===== src/rtl/ym3438_pkg.sv =====
// Shared definitions for the YM3438 slot-aligned blocks: slot count,
// slot-index width and the next-word select encoding.
package ym3438_pkg;

    localparam int OPN2_SLOTS = 24;

    // Index width for an arbitrary ring depth; a depth of one still needs a bit.
    function automatic int slotBits(input int depth);
        return (depth > 1) ? $clog2(depth) : 1;
    endfunction

    localparam int OPN2_SLOT_W = slotBits(OPN2_SLOTS);

    typedef enum logic [1:0] {
        SEL_INC = 2'd0,
        SEL_WR  = 2'd1,
        SEL_CLR = 2'd2
    } next_sel_e;

endpackage


===== src/rtl/ym3438_sr_tdm_if.sv =====
// Phase-enable, next-word control and slot-read bundle of the TDM register ring.
interface ym3438_sr_tdm_if
    import ym3438_pkg::*;
#(
    parameter int WIDTH = 16,
    parameter int SLOTS = OPN2_SLOTS
);
    localparam int SLOT_W = slotBits(SLOTS);

    logic              c1;
    logic              c2;
    logic              clear;
    logic              wr_en;
    logic [WIDTH-1:0]  wr_data;
    logic              inc;
    logic [WIDTH-1:0]  rd_data;
    logic              c_out;
    logic [SLOT_W-1:0] slot;
    logic              sync;

    modport master (
        output c1, c2, clear, wr_en, wr_data, inc,
        input  rd_data, c_out, slot, sync
    );

    modport slave (
        input  c1, c2, clear, wr_en, wr_data, inc,
        output rd_data, c_out, slot, sync
    );

endinterface


===== src/rtl/ym3438_slot_cnt.sv =====
// Modulo-SLOTS slot counter advanced by the c2 phase; sync flags slot 0.
module ym3438_slot_cnt
    import ym3438_pkg::*;
#(
    parameter int SLOTS  = OPN2_SLOTS,
    parameter int SLOT_W = slotBits(SLOTS)
) (
    input  logic              clk,
    input  logic              rst_n,
    input  logic              adv_i,
    output logic [SLOT_W-1:0] slot_o,
    output logic              sync_o
);
    localparam logic [SLOT_W-1:0] LAST_SLOT = SLOT_W'(SLOTS - 1);

    logic [SLOT_W-1:0] slot_q;
    logic [SLOT_W-1:0] slot_d;

    always_comb begin
        slot_d = slot_q;
        if (adv_i) begin
            slot_d = (slot_q == LAST_SLOT) ? '0 : slot_q + 1'b1;
        end
    end

    always_ff @(posedge clk or negedge rst_n) begin
        if (!rst_n) begin
            slot_q <= '0;
        end else begin
            slot_q <= slot_d;
        end
    end

    assign slot_o = slot_q;
    assign sync_o = (slot_q == '0);

endmodule


===== src/rtl/ym3438_sr_tdm.sv =====
// Two-phase time-division-multiplexed register ring: one word per slot,
// recirculating once per frame with per-slot clear, write and increment.
module ym3438_sr_tdm
    import ym3438_pkg::*;
#(
    parameter int WIDTH    = 16,
    parameter int SLOTS    = OPN2_SLOTS,
    parameter bit SATURATE = 1'b0
) (
    input  logic           MCLK,
    input  logic           reset_n,
    ym3438_sr_tdm_if.slave bus
);
    localparam int SLOT_W = slotBits(SLOTS);

    logic [WIDTH-1:0]  head_q;
    logic [WIDTH-1:0]  head_d;
    logic [WIDTH-1:0]  ring_q [SLOTS];
    logic [WIDTH-1:0]  ring_d [SLOTS];
    logic [WIDTH-1:0]  tailWord;
    logic [WIDTH-1:0]  nextWord;
    logic [WIDTH:0]    sumFull;
    logic              nextCarry;
    next_sel_e         nextSel;
    logic [SLOT_W-1:0] slotIdx;
    logic              slotSync;

    // The tail word is the one belonging to the current slot.
    assign tailWord = ring_q[SLOTS-1];

    always_comb begin
        nextSel = SEL_INC;
        if (bus.clear) begin
            nextSel = SEL_CLR;
        end else if (bus.wr_en) begin
            nextSel = SEL_WR;
        end
    end

    // Saturation clamps only the increment path; clear and write never carry.
    always_comb begin
        sumFull   = {1'b0, tailWord} + {{WIDTH{1'b0}}, bus.inc};
        nextWord  = sumFull[WIDTH-1:0];
        nextCarry = sumFull[WIDTH];
        case (nextSel)
            SEL_CLR: begin
                nextWord  = '0;
                nextCarry = 1'b0;
            end
            SEL_WR: begin
                nextWord  = bus.wr_data;
                nextCarry = 1'b0;
            end
            default: begin
                if (SATURATE && sumFull[WIDTH]) begin
                    nextWord = '1;
                end
            end
        endcase
    end

    always_comb begin
        head_d = head_q;
        if (bus.c1) begin
            head_d = nextWord;
        end
    end

    // On a combined c1/c2 cycle the ring takes the old head while the head
    // loads a word derived from the pre-edge tail.
    always_comb begin
        ring_d = ring_q;
        if (bus.c2) begin
            ring_d[0] = head_q;
            for (int i = 1; i < SLOTS; i++) begin
                ring_d[i] = ring_q[i-1];
            end
        end
    end

    always_ff @(posedge MCLK or negedge reset_n) begin
        if (!reset_n) begin
            head_q <= '0;
            ring_q <= '{default: '0};
        end else begin
            head_q <= head_d;
            ring_q <= ring_d;
        end
    end

    ym3438_slot_cnt #(
        .SLOTS  (SLOTS),
        .SLOT_W (SLOT_W)
    ) u_slot_cnt (
        .clk    (MCLK),
        .rst_n  (reset_n),
        .adv_i  (bus.c2),
        .slot_o (slotIdx),
        .sync_o (slotSync)
    );

    assign bus.rd_data = tailWord;
    assign bus.c_out   = nextCarry & reset_n;
    assign bus.slot    = slotIdx;
    assign bus.sync    = slotSync;

endmodule

===== src/flat_wrapper.sv =====
// flat-port wrapper written by rule: the top's interface ports become plain ports
module ym3438_sr_tdm_flat import ym3438_pkg::*;
#(
    parameter int WIDTH    = 16,
    parameter int SLOTS    = OPN2_SLOTS,
    parameter bit SATURATE = 1'b0
)
  (MCLK, reset_n, bus_c1, bus_c2, bus_clear, bus_wr_en, bus_wr_data, bus_inc, bus_rd_data, bus_c_out, bus_slot, bus_sync);
  ym3438_sr_tdm_if #(.WIDTH(WIDTH), .SLOTS(SLOTS)) bus_i ();
  input  logic MCLK;
  input  logic reset_n;
  input wire logic [$bits(bus_i.c1)-1:0] bus_c1;
  input wire logic [$bits(bus_i.c2)-1:0] bus_c2;
  input wire logic [$bits(bus_i.clear)-1:0] bus_clear;
  input wire logic [$bits(bus_i.wr_en)-1:0] bus_wr_en;
  input wire logic [$bits(bus_i.wr_data)-1:0] bus_wr_data;
  input wire logic [$bits(bus_i.inc)-1:0] bus_inc;
  output wire logic [$bits(bus_i.rd_data)-1:0] bus_rd_data;
  output wire logic [$bits(bus_i.c_out)-1:0] bus_c_out;
  output wire logic [$bits(bus_i.slot)-1:0] bus_slot;
  output wire logic [$bits(bus_i.sync)-1:0] bus_sync;
  assign bus_i.c1 = bus_c1;
  assign bus_i.c2 = bus_c2;
  assign bus_i.clear = bus_clear;
  assign bus_i.wr_en = bus_wr_en;
  assign bus_i.wr_data = bus_wr_data;
  assign bus_i.inc = bus_inc;
  assign bus_rd_data = bus_i.rd_data;
  assign bus_c_out = bus_i.c_out;
  assign bus_slot = bus_i.slot;
  assign bus_sync = bus_i.sync;
  ym3438_sr_tdm #(.WIDTH(WIDTH), .SLOTS(SLOTS), .SATURATE(SATURATE)) u_core (.MCLK(MCLK), .reset_n(reset_n), .bus(bus_i));
endmodule

===== config.mk =====
export PLATFORM = asap7
export DESIGN_NAME = ym3438_sr_tdm_flat
export DESIGN_NICKNAME = d
export VERILOG_FILES = /design/src/rtl/ym3438_pkg.sv /design/src/rtl/ym3438_sr_tdm_if.sv /design/src/rtl/ym3438_slot_cnt.sv /design/src/rtl/ym3438_sr_tdm.sv /design/src/flat_wrapper.sv
export SDC_FILE = /design/constraint.sdc
export NUM_CORES = 1
export LEC_CHECK = 0
export ABC_AREA = 1
export BUFFER_PORTS_ARGS = -buffer_cell BUFx2_ASAP7_75t_R
export CAP_MARGIN = 20
export CORE_UTILIZATION = 56
export CORNER = BC
export CTS_CLUSTER_SIZE = 28
export DETAILED_ROUTE_END_ITERATION = 8
export HOLD_SLACK_MARGIN = 12.0
export PLACE_DENSITY_LB_ADDON = 0.15
export SLEW_MARGIN = 20
export SYNTH_ARGS = -nofsm -noshare
export SYNTH_HDL_FRONTEND = slang
export SYNTH_SLANG_ARGS = --single-unit

===== constraint.sdc =====
# times in ps, capacitances in fF
create_clock -name MCLK -period 150 [get_ports MCLK]
set_input_delay 30 -clock MCLK [delete_from_list [all_inputs] [get_ports MCLK]]
set_output_delay 30 -clock MCLK [all_outputs]
set_load 0.5 [all_outputs]

===== asap7_excerpts/config.mk =====
# Excerpt of asap7/config.mk
# The design's config.mk overrides what is set with ?=.
export DONT_USE_CELLS          = *x1p*_ASAP7* *xp*_ASAP7*
export DONT_USE_CELLS          += SDF* ICG*
export IO_PLACER_H             ?= M4
export IO_PLACER_V             ?= M5
export PLACE_DENSITY ?= 0.60
export MIN_ROUTING_LAYER       ?= M2
export MIN_CLK_ROUTING_LAYER   ?= M4
export MAX_ROUTING_LAYER       ?= M7

===== asap7_excerpts/tech.lef =====
# Excerpt of asap7/lef/asap7_tech_1x_201209.lef
LAYER M2
  TYPE ROUTING ;
  DIRECTION HORIZONTAL ;
  WIDTH 0.018 ;
  PITCH 0.045 0.036 ;
END M2
LAYER M3
  TYPE ROUTING ;
  DIRECTION VERTICAL ;
  PITCH 0.036 ;
  WIDTH 0.018 ;
END M3
LAYER M4
  TYPE ROUTING ;
  DIRECTION HORIZONTAL ;
  PITCH 0.048 ;
  WIDTH 0.024 ;
END M4
LAYER M5
  TYPE ROUTING ;
  DIRECTION VERTICAL ;
  PITCH 0.048 ;
  WIDTH 0.024 ;
END M5
LAYER M6
  TYPE ROUTING ;
  DIRECTION HORIZONTAL ;
  PITCH 0.064 ;
  WIDTH 0.032 ;
END M6
LAYER M7
  TYPE ROUTING ;
  DIRECTION VERTICAL ;
  PITCH 0.064 ;
  WIDTH 0.032 ;
  TYPE ROUTING ;
  DIRECTION VERTICAL ;
END M7
# Excerpt of asap7/lef/asap7sc7p5t_28_R_1x_220121a.lef
SITE asap7sc7p5t
  CLASS CORE ;
  SIZE 0.054 BY 0.270 ;
END asap7sc7p5t

===== asap7_excerpts/setRC.tcl =====
# Excerpt of asap7/setRC.tcl
# kohm/um and fF/um, for estimates until the routed wires are extracted.
set_layer_rc -layer M2 -resistance 4.62311E-02 -capacitance 1.84542E-01
set_layer_rc -layer M3 -resistance 3.63251E-02 -capacitance 1.53955E-01
set_layer_rc -layer M4 -resistance 2.03083E-02 -capacitance 1.89434E-01
set_layer_rc -layer M5 -resistance 1.93005E-02 -capacitance 1.71593E-01
set_layer_rc -layer M6 -resistance 1.18619E-02 -capacitance 1.76146E-01
set_layer_rc -layer M7 -resistance 1.25311E-02 -capacitance 1.47030E-01
set_wire_rc -signal -resistance 3.23151E-02 -capacitance 1.73323E-01
set_wire_rc -clock -resistance 5.13971E-02 -capacitance 1.44549E-01

===== asap7_excerpts/cells.lib =====
/* An excerpt, not the whole library; the values are those that the flow read. It holds, for a
   selection of cell families, the type with the most total area after synthesis (run 1). Some cells
   of the worst setup path after layout (run 1) are included. Delay tables are given for some arcs
   of that path, cut to the rows and columns near its slews and loads. The other tables are samples,
   cut to their first index points. Units and nominal conditions, the same in each file, are given
   once. Everything else is left out. */
/* asap7/lib/NLDM/asap7sc7p5t_AO_RVT_FF_nldm_211120.lib.gz */
library (asap7sc7p5t_AO_RVT_FF_nldm_211120) {
  delay_model : table_lookup;
  capacitive_load_unit (1,ff);
  leakage_power_unit : "1pW";
  time_unit : "1ps";
  voltage_unit : "1V";
  nom_temperature : 0;
  nom_voltage : 0.77;
  operating_conditions (PVT_0P77V_0C) {
    process : 1;
    temperature : 0;
    voltage : 0.77;
  }
  power_lut_template (power_template_7x7_x1) {
    variable_1 : input_transition_time;
    variable_2 : total_output_net_capacitance;
  }
  cell (AOI21x1_ASAP7_75t_R) {
    area : 0.11664;
    leakage_power () {
      value : 80.7926;
    }
    pin (Y) {
      direction : output;
      function : "(!A1 * !B) + (!A2 * !B)";
      internal_power () {
        related_pin : "B";
        when : "(!A1 * !A2)";
        rise_power (power_template_7x7_x1) {
          index_1 ("5, 10, 20");
          index_2 ("0.36, 0.72, 1.44");
          values ( \
            "0.3248, 0.329582, 0.334552", \
            "0.319334, 0.321987, 0.326667", \
            "0.323579, 0.324528, 0.326231" \
          );
        }
      }
    }
    pin (A1) {
      direction : input;
      capacitance : 1.23979;
    }
    pin (A2) {
      direction : input;
      capacitance : 1.08977;
    }
    pin (B) {
      direction : input;
      capacitance : 1.24162;
    }
  }
}
/* asap7/lib/NLDM/asap7sc7p5t_INVBUF_RVT_FF_nldm_220122.lib.gz */
library (asap7sc7p5t_INVBUF_RVT_FF_nldm_211120) {
  lu_table_template (delay_template_7x7_x1) {
    variable_1 : input_net_transition;
    variable_2 : total_output_net_capacitance;
  }
  cell (BUFx2_ASAP7_75t_R) {
    area : 0.0729;
    leakage_power () {
      value : 86.9786;
    }
    pin (Y) {
      direction : output;
      function : "A";
    }
    pin (A) {
      direction : input;
      capacitance : 0.577042;
    }
  }
  cell (BUFx3_ASAP7_75t_R) {
    area : 0.08748;
    pin (Y) {
      direction : output;
      function : "A";
      timing () {
        related_pin : "A";
        timing_sense : positive_unate;
        timing_type : combinational;
        cell_rise (delay_template_7x7_x1) {
          index_1 ("5, 10, 20, 40");
          index_2 ("1.44, 2.88, 5.76");
          values ( \
            "11.5991, 13.2707, 16.1685", \
            "13.1278, 14.7776, 17.6644", \
            "15.8255, 17.495, 20.3944", \
            "19.397, 21.1285, 24.0605" \
          );
        }
      }
    }
    pin (A) {
      direction : input;
      capacitance : 0.693513;
    }
  }
}
/* asap7/lib/NLDM/asap7sc7p5t_SIMPLE_RVT_FF_nldm_211120.lib.gz */
library (asap7sc7p5t_SIMPLE_RVT_FF_nldm_250407) {
  lu_table_template (delay_template_7x7) {
    variable_1 : input_net_transition;
    variable_2 : total_output_net_capacitance;
  }
  cell (AND2x2_ASAP7_75t_R) {
    area : 0.08748;
    cell_leakage_power : 91.3895;
    leakage_power () {
      value : 91.3895;
    }
    pin (Y) {
      direction : output;
      function : "(A * B)";
    }
    pin (A) {
      direction : input;
      capacitance : 0.565527;
    }
    pin (B) {
      direction : input;
      capacitance : 0.577011;
    }
  }
  cell (AND5x1_ASAP7_75t_R) {
    area : 0.11664;
    pin (Y) {
      direction : output;
      function : "(A * B * C * D * E)";
      timing () {
        related_pin : "B";
        timing_sense : positive_unate;
        timing_type : combinational;
        cell_rise (delay_template_7x7) {
          index_1 ("10, 20");
          index_2 ("5.76, 11.52");
          values ( \
            "41.4794, 57.4004", \
            "43.4719, 59.4063" \
          );
        }
      }
    }
    pin (A) {
      direction : input;
      capacitance : 0.565781;
    }
    pin (B) {
      direction : input;
      capacitance : 0.521039;
    }
    pin (C) {
      direction : input;
      capacitance : 0.519626;
    }
    pin (D) {
      direction : input;
      capacitance : 0.519304;
    }
    pin (E) {
      direction : input;
      capacitance : 0.560405;
    }
  }
  cell (NAND2x2_ASAP7_75t_R) {
    area : 0.1458;
    pin (Y) {
      direction : output;
      function : "(!A) + (!B)";
      timing () {
        related_pin : "B";
        timing_sense : negative_unate;
        timing_type : combinational;
        cell_fall (delay_template_7x7) {
          index_1 ("10, 20, 40, 80");
          index_2 ("2.88, 5.76");
          values ( \
            "8.18775, 11.2237", \
            "10.1078, 13.9841", \
            "12.4305, 17.5801", \
            "14.888, 21.7986" \
          );
        }
      }
    }
    pin (A) {
      direction : input;
      capacitance : 2.09909;
    }
    pin (B) {
      direction : input;
      capacitance : 2.22176;
    }
  }
  cell (NOR2x1_ASAP7_75t_R) {
    area : 0.08748;
    cell_leakage_power : 45.8729;
    leakage_power () {
      value : 45.8729;
    }
    pin (Y) {
      direction : output;
      function : "(!A * !B)";
      timing () {
        related_pin : "B";
        timing_sense : negative_unate;
        timing_type : combinational;
        cell_rise (delay_template_7x7) {
          index_1 ("10, 20, 40, 80");
          index_2 ("1.44, 2.88, 5.76");
          values ( \
            "9.4301, 13.2457, 20.7021", \
            "11.9025, 16.3684, 23.8618", \
            "15.1058, 20.9371, 30.0901", \
            "19.3293, 27.0275, 39.0425" \
          );
        }
      }
    }
    pin (A) {
      direction : input;
      capacitance : 1.08944;
    }
    pin (B) {
      direction : input;
      capacitance : 1.10419;
    }
  }
}
/* asap7/lib/NLDM/asap7sc7p5t_SEQ_RVT_FF_nldm_220123.lib */
library (asap7sc7p5t_SEQ_RVT_FF_nldm_220123) {
  lu_table_template (delay_template_7x7) {
    variable_1 : input_net_transition;
    variable_2 : total_output_net_capacitance;
  }
  power_lut_template (passive_power_template_7x1) {
    variable_1 : input_transition_time;
  }
  cell (DFFASRHQNx1_ASAP7_75t_R) {
    area : 0.37908;
    leakage_power () {
      value : 190.671;
    }
    pin (QN) {
      direction : output;
      function : "IQN";
      timing () {
        related_pin : "CLK";
        timing_sense : non_unate;
        timing_type : rising_edge;
        cell_fall (delay_template_7x7) {
          index_1 ("10, 20, 40");
          index_2 ("1.44, 2.88");
          values ( \
            "41.9779, 48.2945", \
            "44.7739, 51.0991", \
            "48.9207, 55.2367" \
          );
        }
      }
    }
    pin (CLK) {
      direction : input;
      capacitance : 0.503152;
      internal_power () {
        when : "(!D * !RESETN * !SETN * !QN)";
        rise_power (passive_power_template_7x1) {
          index_1 ("5, 10");
          values ( \
            "0.3345, 0.32966" \
          );
        }
      }
    }
    pin (D) {
      direction : input;
      capacitance : 0.623429;
    }
    pin (RESETN) {
      direction : input;
      capacitance : 0.802909;
    }
    pin (SETN) {
      direction : input;
      capacitance : 1.16446;
    }
    ff (IQN,IQNN) {
      clear : "!SETN";
      clocked_on : "CLK";
      next_state : "!D";
      preset : "!RESETN";
    }
  }
}

### Cells and area after synthesis (run 1), for the excerpt's cell types

Cells by type
* DFFASRHQNx1: number 405, area of all instances 153.527 um^2
* AOI21x1: number 367, area of all instances 42.807 um^2
* AND2x2: number 341, area of all instances 29.831 um^2
* NOR2x1: number 83, area of all instances 7.261 um^2
* BUFx2: number 82, area of all instances 5.978 um^2
* BUFx3: number 25, area of all instances 2.187 um^2
* NAND2x2: number 3, area of all instances 0.437 um^2
* AND5x1: number 1, area of all instances 0.117 um^2
* other types (19): number 173, area of all instances 14.361 um^2
* all cells: number 1480, area of all instances 256.506 um^2

### Worst setup path after layout (run 1), arc by arc

Loads are pin plus wire capacitance. Wire resistance can move a delay away from a plain table lookup.

* kind: reg2out
* launch clock arrival: 68.2 ps

Arcs
* DFFASRHQNx1: timing arc CLK->QN, edges rise->fall, wire delay to the input 0.0 ps, slew at the input 14.4 ps, load capacitance 2.44 fF, cell delay 47.5 ps
* NOR2x1: timing arc B->Y, edges fall->rise, wire delay to the input 0.2 ps, slew at the input 25.0 ps, load capacitance 2.75 fF, cell delay 16.9 ps
* NAND2x2: timing arc B->Y, edges rise->fall, wire delay to the input 0.5 ps, slew at the input 23.3 ps, load capacitance 3.06 fF, cell delay 10.6 ps
* NOR2x1: timing arc B->Y, edges fall->rise, wire delay to the input 0.4 ps, slew at the input 14.1 ps, load capacitance 1.94 fF, cell delay 11.8 ps
* AND5x1: timing arc B->Y, edges rise->rise, wire delay to the input 0.3 ps, slew at the input 16.4 ps, load capacitance 1.38 fF, cell delay 30.6 ps
* BUFx3: timing arc A->Y, edges rise->rise, wire delay to the input 0.2 ps, slew at the input 15.8 ps, load capacitance 0.71 fF, cell delay 13.8 ps

* arrival time: 201.0 ps
* required time: 120.0 ps
* path slack: -81.0 ps

==> results.json, run 1 <==
{
  "status": "complete, but fails checks",
  "violations": "negative setup slack",
  "die_h_um": 23.4,
  "cts-root-buf": "BUFx8",
  "netlist_area_um2": 257,
  "ys_seq_elements": 405,
  "globalRouteTotalUtil_pct": 8.98,
  "min_period_ps": 231,
  "cp_num_cells": 5,
  "tightest_slew_ps": 283,
  "h-tree-depth": 1,
  "fillers": 2102,
  "grt.m4_usage_pct": 1.33,
  "slew_viol_final": 0,
  "grt_pass1_vias": 13800,
  "grt_first_pass_wirelength_mm": 6.87,
  "async_reset_ff_share_pct": 100,
  "synthCells": 1480,
  "ys.warnings.count": 1,
  "drc_errors": 0,
  "detail_route.wl_per_cell_um": 1.82,
  "antenna_left": 0,
  "synth.avg_cell_area_um2": 0.173,
  "synth_most_common_cell": "DFFASRHQNx1",
  "nets": 2106,
  "numCtsBuffers": 21,
  "cpMostUsedCell": "NOR2x1",
  "port_buffers": 45,
  "syn2layout_area_growth_pct": 20.5,
  "start_kind": "register",
  "grt_use_m2_pct": 23.9,
  "skew_ps": 9.46,
  "crit_path_max_incr_delay_ps": 47,
  "ios": 46,
  "hold_slack_ps": 16.7,
  "finalSetupViolations": 92,
  "drive_gt1_share_pct": 34.0,
  "p_leak_nw": 161,
  "place_congestion": 0.560,
  "dp_slack_ps": -15.4,
  "top_usage_layer": "M2",
  "fmax_mhz": 4330,
  "r2r_start": "u_core.bus.rd_data[5]",
  "synth_seq_area_share_pct": 59.9,
  "dp_hpwl_mm": 2.65,
  "slowest_stage": "DFFASRHQNx1",
  "hold_class": "primary input to register",
  "core_um2": 449,
  "r2r_end": "u_core.head_q[15]",
  "synthTopCellsByCount": "DFFASRHQNx1, AOI21x1, AND2x2",
  "die_x_um": 23.4,
  "worstSetupPathType": "register to output pin",
  "drt-vias-per-instance": 6.59,
  "num_rows": 78,
  "gr-total-overflow": 0,
  "slew_headroom_pct": 11.4,
  "yosys.area.top_type": "DFFASRHQNx1",
  "die-area_um2": 548,
  "clkTransAtPathRegs_ps": 14,
  "diodes": 0,
  "synth_top_area_share_pct": 59.9,
  "grt_max_degree": 153,
  "required_ps": 120,
  "path_cells": "NOR2x1, NAND2x2, NOR2x1, AND5x1, BUFx3",
  "routed_wirelength_mm": 4.11,
  "drt-initial-drc-count": 447,
  "synth_ff_type": "DFFASRHQNx1",
  "yosysUniqueCellTypes": 27,
  "endpoint_kind": "output pin",
  "synth.area.top_cells": "DFFASRHQNx1, AOI21x1, AND2x2",
  "ir_worst_vdd_mv": 20.9,
  "crit_arrival_ps": 201,
  "hold_viol": 0,
  "clock-sinks": 405,
  "setup.worst_path.start": "u_core.bus.rd_data[2]",
  "clock_latency_ps": 71,
  "path_buf_inv": 1,
  "drv_cap": 0,
  "timing.final.ws_setup_ps": -81.0,
  "worstHoldStart": "bus_inc",
  "finalCritPeriodShare_pct": 154,
  "vias": 14800,
  "worstPathMaxFanout": 2,
  "worstRegToRegCells": 9,
  "cts_tree": "done",
  "initial_core_util_pct": 57.1,
  "clock_path_buffers": 3,
  "cp_top_family": "simple AND/OR/NAND/NOR gates",
  "ff2ff_setup_slack_ps": -31,
  "endpoint": "bus_c_out",
  "grt_setup_unrepaired": "true",
  "power.density_nw_per_um2": 33300,
  "use_m3_pct": 17.9,
  "first_pass_iters": 3
}
==> metrics by stage <==
stage,total power [mW],area (µm²),util (%),TNS (ps),cells
floorplan,6.64,274,-,-142,1884
global placement,7.03,286,63.6,-120,2077
detailed placement,7.06,286,63.6,-141,2077
CTS,10.2,306,68.2,-1211,2233
global route,10.6,309,68.8,-1420,2252
finish,10.3,309,68.8,-1787,2252
==> kinds of logic after synthesis <==
kind of cell,count (synthesis),share of synthesized area [%]
DFF,405,59.9
buffers and inverters,165,4.26
and+or+nand+nor,469,16.4
xor gates and xnor gates,2,0.125
AOI/OAI and AO/OA,438,19.3
other,1,0.0171
==> layout make-up <==
class                           instances  area, µm²  area share, %
Timing Repair Buffer                  285       28.2           9.11
Inverter                               56       2.96          0.957
Clock buffer                           33       8.49           2.74
Sequential cell                       405        154           49.7
Clock inverter                          3      0.510          0.165
Tap cell                              156       4.55           1.47
Tie cell                              405       17.7           5.73
Multi-Input combinational cell        909       93.3           30.2
==> flip-flops by register name (all words and copies together), names as in the netlist <==
name	cells
u_core.ring_q	368
u_core.u_slot_cnt.slot_o	5
u_core.head_q	16
u_core.bus.rd_data	16
==> cell usage in the layout, fill, tap and decap left out, types with 2 or more instances in the layout <==
cell | netlist | layout
BUFx3 | 25 | 127
AND3x1 | 3 | 3
INVx4 | 0 | 3
AO21x1 | 55 | 55
AND2x2 | 341 | 340
INVx1 | 54 | 35
INVx2 | 1 | 9
NOR2x2 | 2 | 13
BUFx16f | 0 | 18
BUFx6f | 1 | 59
BUFx12 | 0 | 5
AOI22x1 | 5 | 5
TIEHIx1 | 1 | 405
NOR2x1 | 83 | 72
NAND2x1 | 25 | 20
BUFx24 | 0 | 3
BUFx8 | 0 | 9
OA21x2 | 4 | 4
BUFx2 | 82 | 96
NAND2x2 | 3 | 8
NAND3x1 | 7 | 6
NOR3x1 | 3 | 2
INVx3 | 1 | 11
OAI21x1 | 6 | 6
AOI21x1 | 367 | 367
DFFASRHQNx1 | 405 | 405
==> worst register-to-register path: cells and delay by family, from the launching register on <==
| kind | cells | stage delay (ps) |
|---|---|---|
| AO/OA/AOI/OAI | 2 | 21 |
| flip-flops | 1 | 47 |
| AND/OR/NAND/NOR | 5 | 75 |
| buffers and inverters | 2 | 33 |
==> repair_timing <==
action / 4_1_cts / 5_1_grt
endpoints found under the setup margin: 38 / 39
pin swaps: 26 / 34
hold endpoints to repair: 480 / 2
setup buffers: 49 / 24
gates resized for setup: 84 / 22
hold buffers: 73 / 1
gates cloned: 0 / 0
==> per-layer routing <==
metal	wire length, µm	share of wire, %	vias up
M6	0	0	0
M1	-	-	5546
M5	68	1.7	0
M3	2090	51	624
M2	1630	40	8615
M4	315	7.7	50
M7	0	0	-
==> how the worst min path moves through the flow <==
| stage | end | cells past startpoint |
|---|---|---|
| 3_3_place_gp | u_core.ring_q[190] | 1 |
| 2_1_floorplan | u_core.bus.rd_data[0] | 0 |
| 3_5_place_dp | u_core.ring_q[265] | 1 |
| 5_1_grt | u_core.head_q[0] | 6 |
| 6_report | u_core.head_q[0] | 6 |
| 4_1_cts | u_core.head_q[0] | 6 |
==> power breakdown <==
part	internal, mW	switching, mW	total [mW]	leakage, nW
Combinational	1.10	1.05	2.15	101
Sequential	4.66	0.520	5.18	51.0
Clock	1.59	1.36	2.96	8.55
Total	7.35	2.93	10.3	161
No activity file was read; power rests on OpenSTA's default activity.
==> run 2, diff against run 1 <==
--- a/config.mk
+++ b/config.mk
@@ -17,4 +17,6 @@
 export SLEW_MARGIN = 20
 export SYNTH_ARGS = -nofsm -noshare
 export SYNTH_HDL_FRONTEND = slang
+export SYNTH_HIERARCHICAL = 1
+export SYNTH_MINIMUM_KEEP_SIZE = 0
 export SYNTH_SLANG_ARGS = --single-unit
==> run 2 against run 1 <==
  * The flow still finishes with violations (negative setup slack)
  * Core utilization decreased by 1.2 points
  * Sequential power decreased by 11%
  * Clock power decreased by 2%
  * Non-clock buffer count increased by 7
  * Hold slack got worse by 3.0 ps
  * Power decreased by 3.7%
  * Fmax increased by 0.96%
  * Sequential share of layout area increased by 0.096 points
  * Combinational power increased by 11%
==> results.json, run 2 <==
{
  "clkTransAtPathRegs_ps": 21,
  "syn2layout_area_growth_pct": 19.7,
  "start_kind": "register",
  "required_ps": 120,
  "die-area_um2": 550,
  "grt_max_degree": 82,
  "synthTopCellsByCount": "DFFASRHQNx1, INVx1, NOR2x1",
  "dp_slack_ps": -13.2,
  "die_h_um": 23.5,
  "ios": 46,
  "globalRouteTotalUtil_pct": 9.08,
  "grt_setup_unrepaired": "true",
  "placedCellCount": 2265,
  "routed_wirelength_mm": 4.16,
  "yosysUniqueCellTypes": 29,
  "skew_ps": 10.3,
  "synth_seq_area_share_pct": 59.6,
  "numCtsBuffers": 21,
  "min_period_ps": 229,
  "final_cell_mix": "DFFASRHQNx1, TIEHIx1, NOR2x1",
  "path_buf_inv": 1,
  "r2r_end": "u_core/head_q[10]",
  "detail_route.wl_per_cell_um": 1.70,
  "nets": 2294,
  "ff2ff_setup_slack_ps": -29,
  "fmax_mhz": 4370,
  "h-tree-depth": 1,
  "clock_latency_ps": 74,
  "cts-root-buf": "BUFx8",
  "clock-sinks": 405,
  "die_x_um": 23.5,
  "slew_viol_final": 0,
  "violations": "negative setup slack",
  "slew_headroom_pct": 26.8,
  "largest_reg_flops": 368,
  "synth.avg_cell_area_um2": 0.155,
  "cpMostUsedCell": "NOR2x1",
  "async_reset_ff_share_pct": 100,
  "port_buffers": 45,
  "dp_hpwl_mm": 2.68,
  "final_cell_area_um2": 309,
  "grt_first_pass_wirelength_mm": 6.96,
  "slowest_stage": "DFFASRHQNx1",
  "cts_tree": "done",
  "p_leak_nw": 136,
  "wl_m3_mm": 2.19,
  "synth_top_area_share_pct": 59.6,
  "finalSetupViolations": 38,
  "synthCells": 1663,
  "crit_arrival_ps": 199,
  "drv_cap": 0,
  "endpoint_kind": "output pin",
  "hold_depth": 5,
  "layout.cells.non_filler": 2443,
  "worstSetupPathType": "register to output pin",
  "drt-vias-per-instance": 6.36,
  "r2r_start": "u_core/bus.rd_data[0]",
  "cp_top_family": "simple AND/OR/NAND/NOR gates",
  "regArea_um2": 154,
  "fin_util_pct": 67.7,
  "antenna_left": 0,
  "place_congestion": 0.562,
  "synth_ff_type": "DFFASRHQNx1",
  "largest_register": "u_core/ring_q",
  "tightest_slew_ps": 234,
  "synth.area.top_cells": "DFFASRHQNx1, OA21x2, NOR2x1",
  "setup.worst_path.start": "u_core/bus.rd_data[9]",
  "status": "complete, but fails checks",
  "wl_m4_um": 295,
  "synth_most_common_cell": "DFFASRHQNx1",
  "grt_pass1_vias": 14500,
  "power.density_nw_per_um2": 32100,
  "worstHoldStart": "bus_c2",
  "diodes": 0,
  "ys.warnings.count": 34,
  "core_um2": 456,
  "cp_num_cells": 5,
  "finalCritPeriodShare_pct": 153,
  "fin_total_pwr_mw": 9.91,
  "worstRegToRegCells": 8,
  "worstHoldEndpoint": "u_core/bus.rd_data[10]",
  "hold_class": "primary input to register",
  "ys_seq_elements": 405,
  "yosys.area.top_type": "DFFASRHQNx1",
  "fillers": 2184,
  "num_rows": 79,
  "ir_worst_vdd_mv": 17.2,
  "tns_ps": -1218,
  "first_pass_iters": 4,
  "gr-total-overflow": 0,
  "hold_slack_ps": 13.8,
  "path_cells": "NOR2x1, NAND2x1, NOR2x1, AND5x1, BUFx3",
  "drc_errors": 0,
  "initial_core_util_pct": 56.5,
  "worstPathMaxFanout": 2,
  "timing.final.ws_setup_ps": -78.8,
  "netlist_area_um2": 258,
  "wl_m2_mm": 1.60,
  "hold_viol": 0,
  "multi_input_comb_area_um2": 86.1,
  "placed_cell_area_um2": 287,
  "crit_path_max_incr_delay_ps": 47,
  "drt-initial-drc-count": 450,
  "clock_path_buffers": 3,
  "vias": 15500,
  "drive_gt1_share_pct": 25.7
}
==> run 2: cell count changes in the layout (fill, tap and decap cells not counted), sizes merged, moves of 187 or more <==
cell / previous run / this run
INV: 58 / 245
NAND2: 28 / 224
AND2: 341 / 3
AOI21: 367 / 16
OA21: 4 / 208
==> run 2: area by class of cell <==
| type | instances | area share, % |
|---|---|---|
| clock buffer | 28 | 2.50 |
| clock inverter | 9 | 0.255 |
| inverter | 236 | 3.49 |
| multi-input combinational | 910 | 27.9 |
| sequential | 405 | 49.8 |
| tap | 158 | 1.49 |
| tie | 405 | 5.74 |
| timing repair buffer | 292 | 8.85 |
==> run 2: tightest hold or removal path: stages <==
cell and delay (ps):
BUFx2 10, BUFx8 20, BUFx6f 18, NAND2x1 6
OA21x2 12
==> run 2: timing repair <==
| item | CTS | global route |
|---|---|---|
| pin swaps | 40 | 18 |
| endpoints found under the setup margin | 37 | 39 |
| hold buffers | 75 | 1 |
| resized for setup | 70 | 3 |
| setup buffers | 52 | 23 |
| endpoints found under the hold margin | 189 | 1 |
==> run 2: metal layers <==
metal	vias up	part of all wire (%)	global-route usage [%]
M4	63	7.1	1.30
M2	8915	38	22.9
M5	0	1.9	1.32
M3	639	53	19.1
M7	-	0	0
M6	0	0	0
M1	5921	-	-
==> run 2: power by group <==
part           switching (mW)  total (mW)  internal, mW
Sequential              0.396        4.63          4.23
Clock                    1.40        2.89          1.49
Combinational            1.16        2.38          1.22
Total                    2.96        9.91          6.94
==> run 2: worst max path at each step <==
stage / to / slack [ps]
after floorplan: u_core/head_q[7] / -17
after global placement: bus_c_out / -13
after detailed placement: bus_c_out / -13
after CTS: bus_c_out / -79
after global routing: bus_c_out / -85
final: bus_c_out / -79
==> run 2: cell families after synthesis <==
kind of cell / synth area share (%)
and+or+nand+nor: 16.4
AOI/OAI and AO/OA: 16.4
DFF: 59.6
buffers and inverters: 7.35
xor gates and xnor gates: 0.192
other: 0.0339
==> run 3, diff against run 2 <==
--- a/config.mk
+++ b/config.mk
@@ -8,7 +8,7 @@
 export ABC_AREA = 1
 export BUFFER_PORTS_ARGS = -buffer_cell BUFx2_ASAP7_75t_R
 export CAP_MARGIN = 20
-export CORE_UTILIZATION = 56
+export CORE_UTILIZATION = 65
 export CORNER = BC
 export CTS_CLUSTER_SIZE = 28
 export DETAILED_ROUTE_END_ITERATION = 8
==> constraint.sdc (replaced) <==
# times in ps, capacitances in fF
create_clock -name MCLK -period 270 [get_ports MCLK]
set_input_delay 54 -clock MCLK [delete_from_list [all_inputs] [get_ports MCLK]]
set_output_delay 54 -clock MCLK [all_outputs]
set_load 0.5 [all_outputs]
==> run 3 against run 2 <==
  * The flow now finishes without violations
  * Sequential cell count stayed put
  * Cell area is 4.8% lower
  * Final cell count is 6.1% lower
  * Worst setup slack better by 89 ps
  * Sequential share of layout area is 2.5 points higher
==> results.json, run 3 (synthesis gave the netlist of run 2 again) <==
{
  "clock_latency_ps": 76,
  "vias": 14800,
  "first_pass_iters": 4,
  "die-area_um2": 480,
  "hold_class": "primary input to register",
  "globalRouteTotalUtil_pct": 9.72,
  "nets": 2136,
  "placedCellCount": 2168,
  "initial_core_util_pct": 65.8,
  "clock_path_buffers": 3,
  "largest_register": "u_core/ring_q",
  "detail_route.wl_per_cell_um": 1.66,
  "worstSetupPathType": "register to output pin",
  "core_um2": 392,
  "power.density_nw_per_um2": 19200,
  "tns_ps": 0,
  "die_x_um": 21.9,
  "finalCritPeriodShare_pct": 96.2,
  "cts-root-buf": "BUFx4",
  "wl_m3_mm": 1.98,
  "antenna_left": 0,
  "clkTransAtPathRegs_ps": 13,
  "fin_util_pct": 75.0,
  "start_kind": "register",
  "diodes": 0,
  "wl_m2_mm": 1.40,
  "grt_first_pass_wirelength_mm": 6.43,
  "fillers": 1889,
  "drc_errors": 0,
  "largest_reg_flops": 368,
  "drt-initial-drc-count": 582,
  "status": "completed",
  "skew_ps": 5.10,
  "endpoint_kind": "output pin",
  "tightest_slew_ps": 271,
  "grt_setup_unrepaired": "false",
  "p_leak_nw": 123,
  "syn2layout_area_growth_pct": 14.0,
  "grt_pass1_vias": 13800,
  "clock-sinks": 405,
  "dp_hpwl_mm": 2.39,
  "required_ps": 216,
  "routed_wirelength_mm": 3.80,
  "slew_headroom_pct": 15.3,
  "top_usage_layer": "M2",
  "numCtsBuffers": 45,
  "finalSetupViolations": 0,
  "drt-vias-per-instance": 6.46,
  "wl_m4_um": 317,
  "worstPathMaxFanout": 4,
  "die_h_um": 21.9,
  "slew_viol_final": 0,
  "grt_max_degree": 119,
  "placed_cell_area_um2": 277,
  "fmax_mhz": 3850,
  "min_period_ps": 260,
  "crit_arrival_ps": 206,
  "final_cell_mix": "DFFASRHQNx1, TIEHIx1, INVx1",
  "h-tree-depth": 2,
  "drive_gt1_share_pct": 19.8,
  "grt.m4_usage_pct": 1.90,
  "cts_tree": "done",
  "grt_use_m2_pct": 24.0,
  "num_rows": 73,
  "hold_viol": 0,
  "layout.cells.non_filler": 2295,
  "gr-total-overflow": 0,
  "port_buffers": 45,
  "place_congestion": 0.554,
  "ios": 46,
  "ir_worst_vdd_mv": 7.35,
  "final_cell_area_um2": 294,
  "drv_cap": 0,
  "use_m3_pct": 19.8
}
==> run 3: cell count changes in the layout (fill, tap and decap cells not counted), moves of 7 or more <==
cell	before	now
BUFx6f	51	10
BUFx3	142	22
NOR2x1	218	225
BUFx2	97	88
BUFx16f	18	0
INVx1	216	229
INVx3	10	2
BUFx8	6	60
NOR2x2	11	4
==> run 3: through the flow <==
stage	worst slack [ps]	hold WS (ps)	total power, mW
final	10.2	17.4	5.64
after global routing	0.286	13.1	5.80
after CTS	0.810	12.1	5.65
after detailed placement	42.0	39.4	3.66
after global placement	43.4	39.8	3.64
after floorplan	78.8	37.1	3.52
==> run 3: final cells by class <==
| type | count | area [µm²] | area share, % |
|---|---|---|---|
| sequential | 405 | 154 | 52.3 |
| inverter | 236 | 10.4 | 3.55 |
| timing repair buffer | 110 | 9.64 | 3.28 |
| tap | 146 | 4.26 | 1.45 |
| clock buffer | 81 | 12.8 | 4.35 |
| multi-input combinational | 910 | 85.3 | 29.0 |
| tie | 405 | 17.7 | 6.03 |
| clock inverter | 2 | 0.175 | 0.0595 |
==> run 3: critical path, cell delays in order, from the launching register on <==
cell and delay [ps]:
DFFASRHQNx1 49, NOR2x2 15, NAND2x2 10, NOR2x2 13, AND5x1 29, BUFx2 14
==> run 3: timing repair <==
action                     CTS  global route
setup endpoints to repair    1             1
setup buffers               12             0
hold endpoints to repair    26             1
gates resized for setup      1             1
pin swaps                    2             0
hold buffers                31             1
==> run 3: layer usage <==
layer  vias up  share of wire, %
M6           0                 0
M4         106               8.3
M5           0               2.8
M3         745                52
M1        5630                 -
M2        8340                37
M7           -                 0
==> run 3: power breakdown <==
group,switching (mW),internal [mW],total (mW)
clock network,0.784,1.20,1.98
logic,0.557,0.506,1.06
registers,0.238,2.36,2.60
total,1.58,4.06,5.64
==> run 3: worst paths after layout <==
path                            slack, ps             startpoint                  to  cells past startpoint
worst max-delay path                   10  u_core/bus.rd_data[0]           bus_c_out                      5
worst min-delay path                   17        bus_wr_data[12]   u_core/head_q[12]                      5
worst max register to register         78  u_core/bus.rd_data[3]    u_core/head_q[7]                      7
worst min register to register         41       u_core/head_q[4]    u_core/head_q[4]                      1
max in group asynchronous             165                reset_n    u_core/head_q[3]                      4
min in group asynchronous              25                reset_n  u_core/ring_q[168]                      4
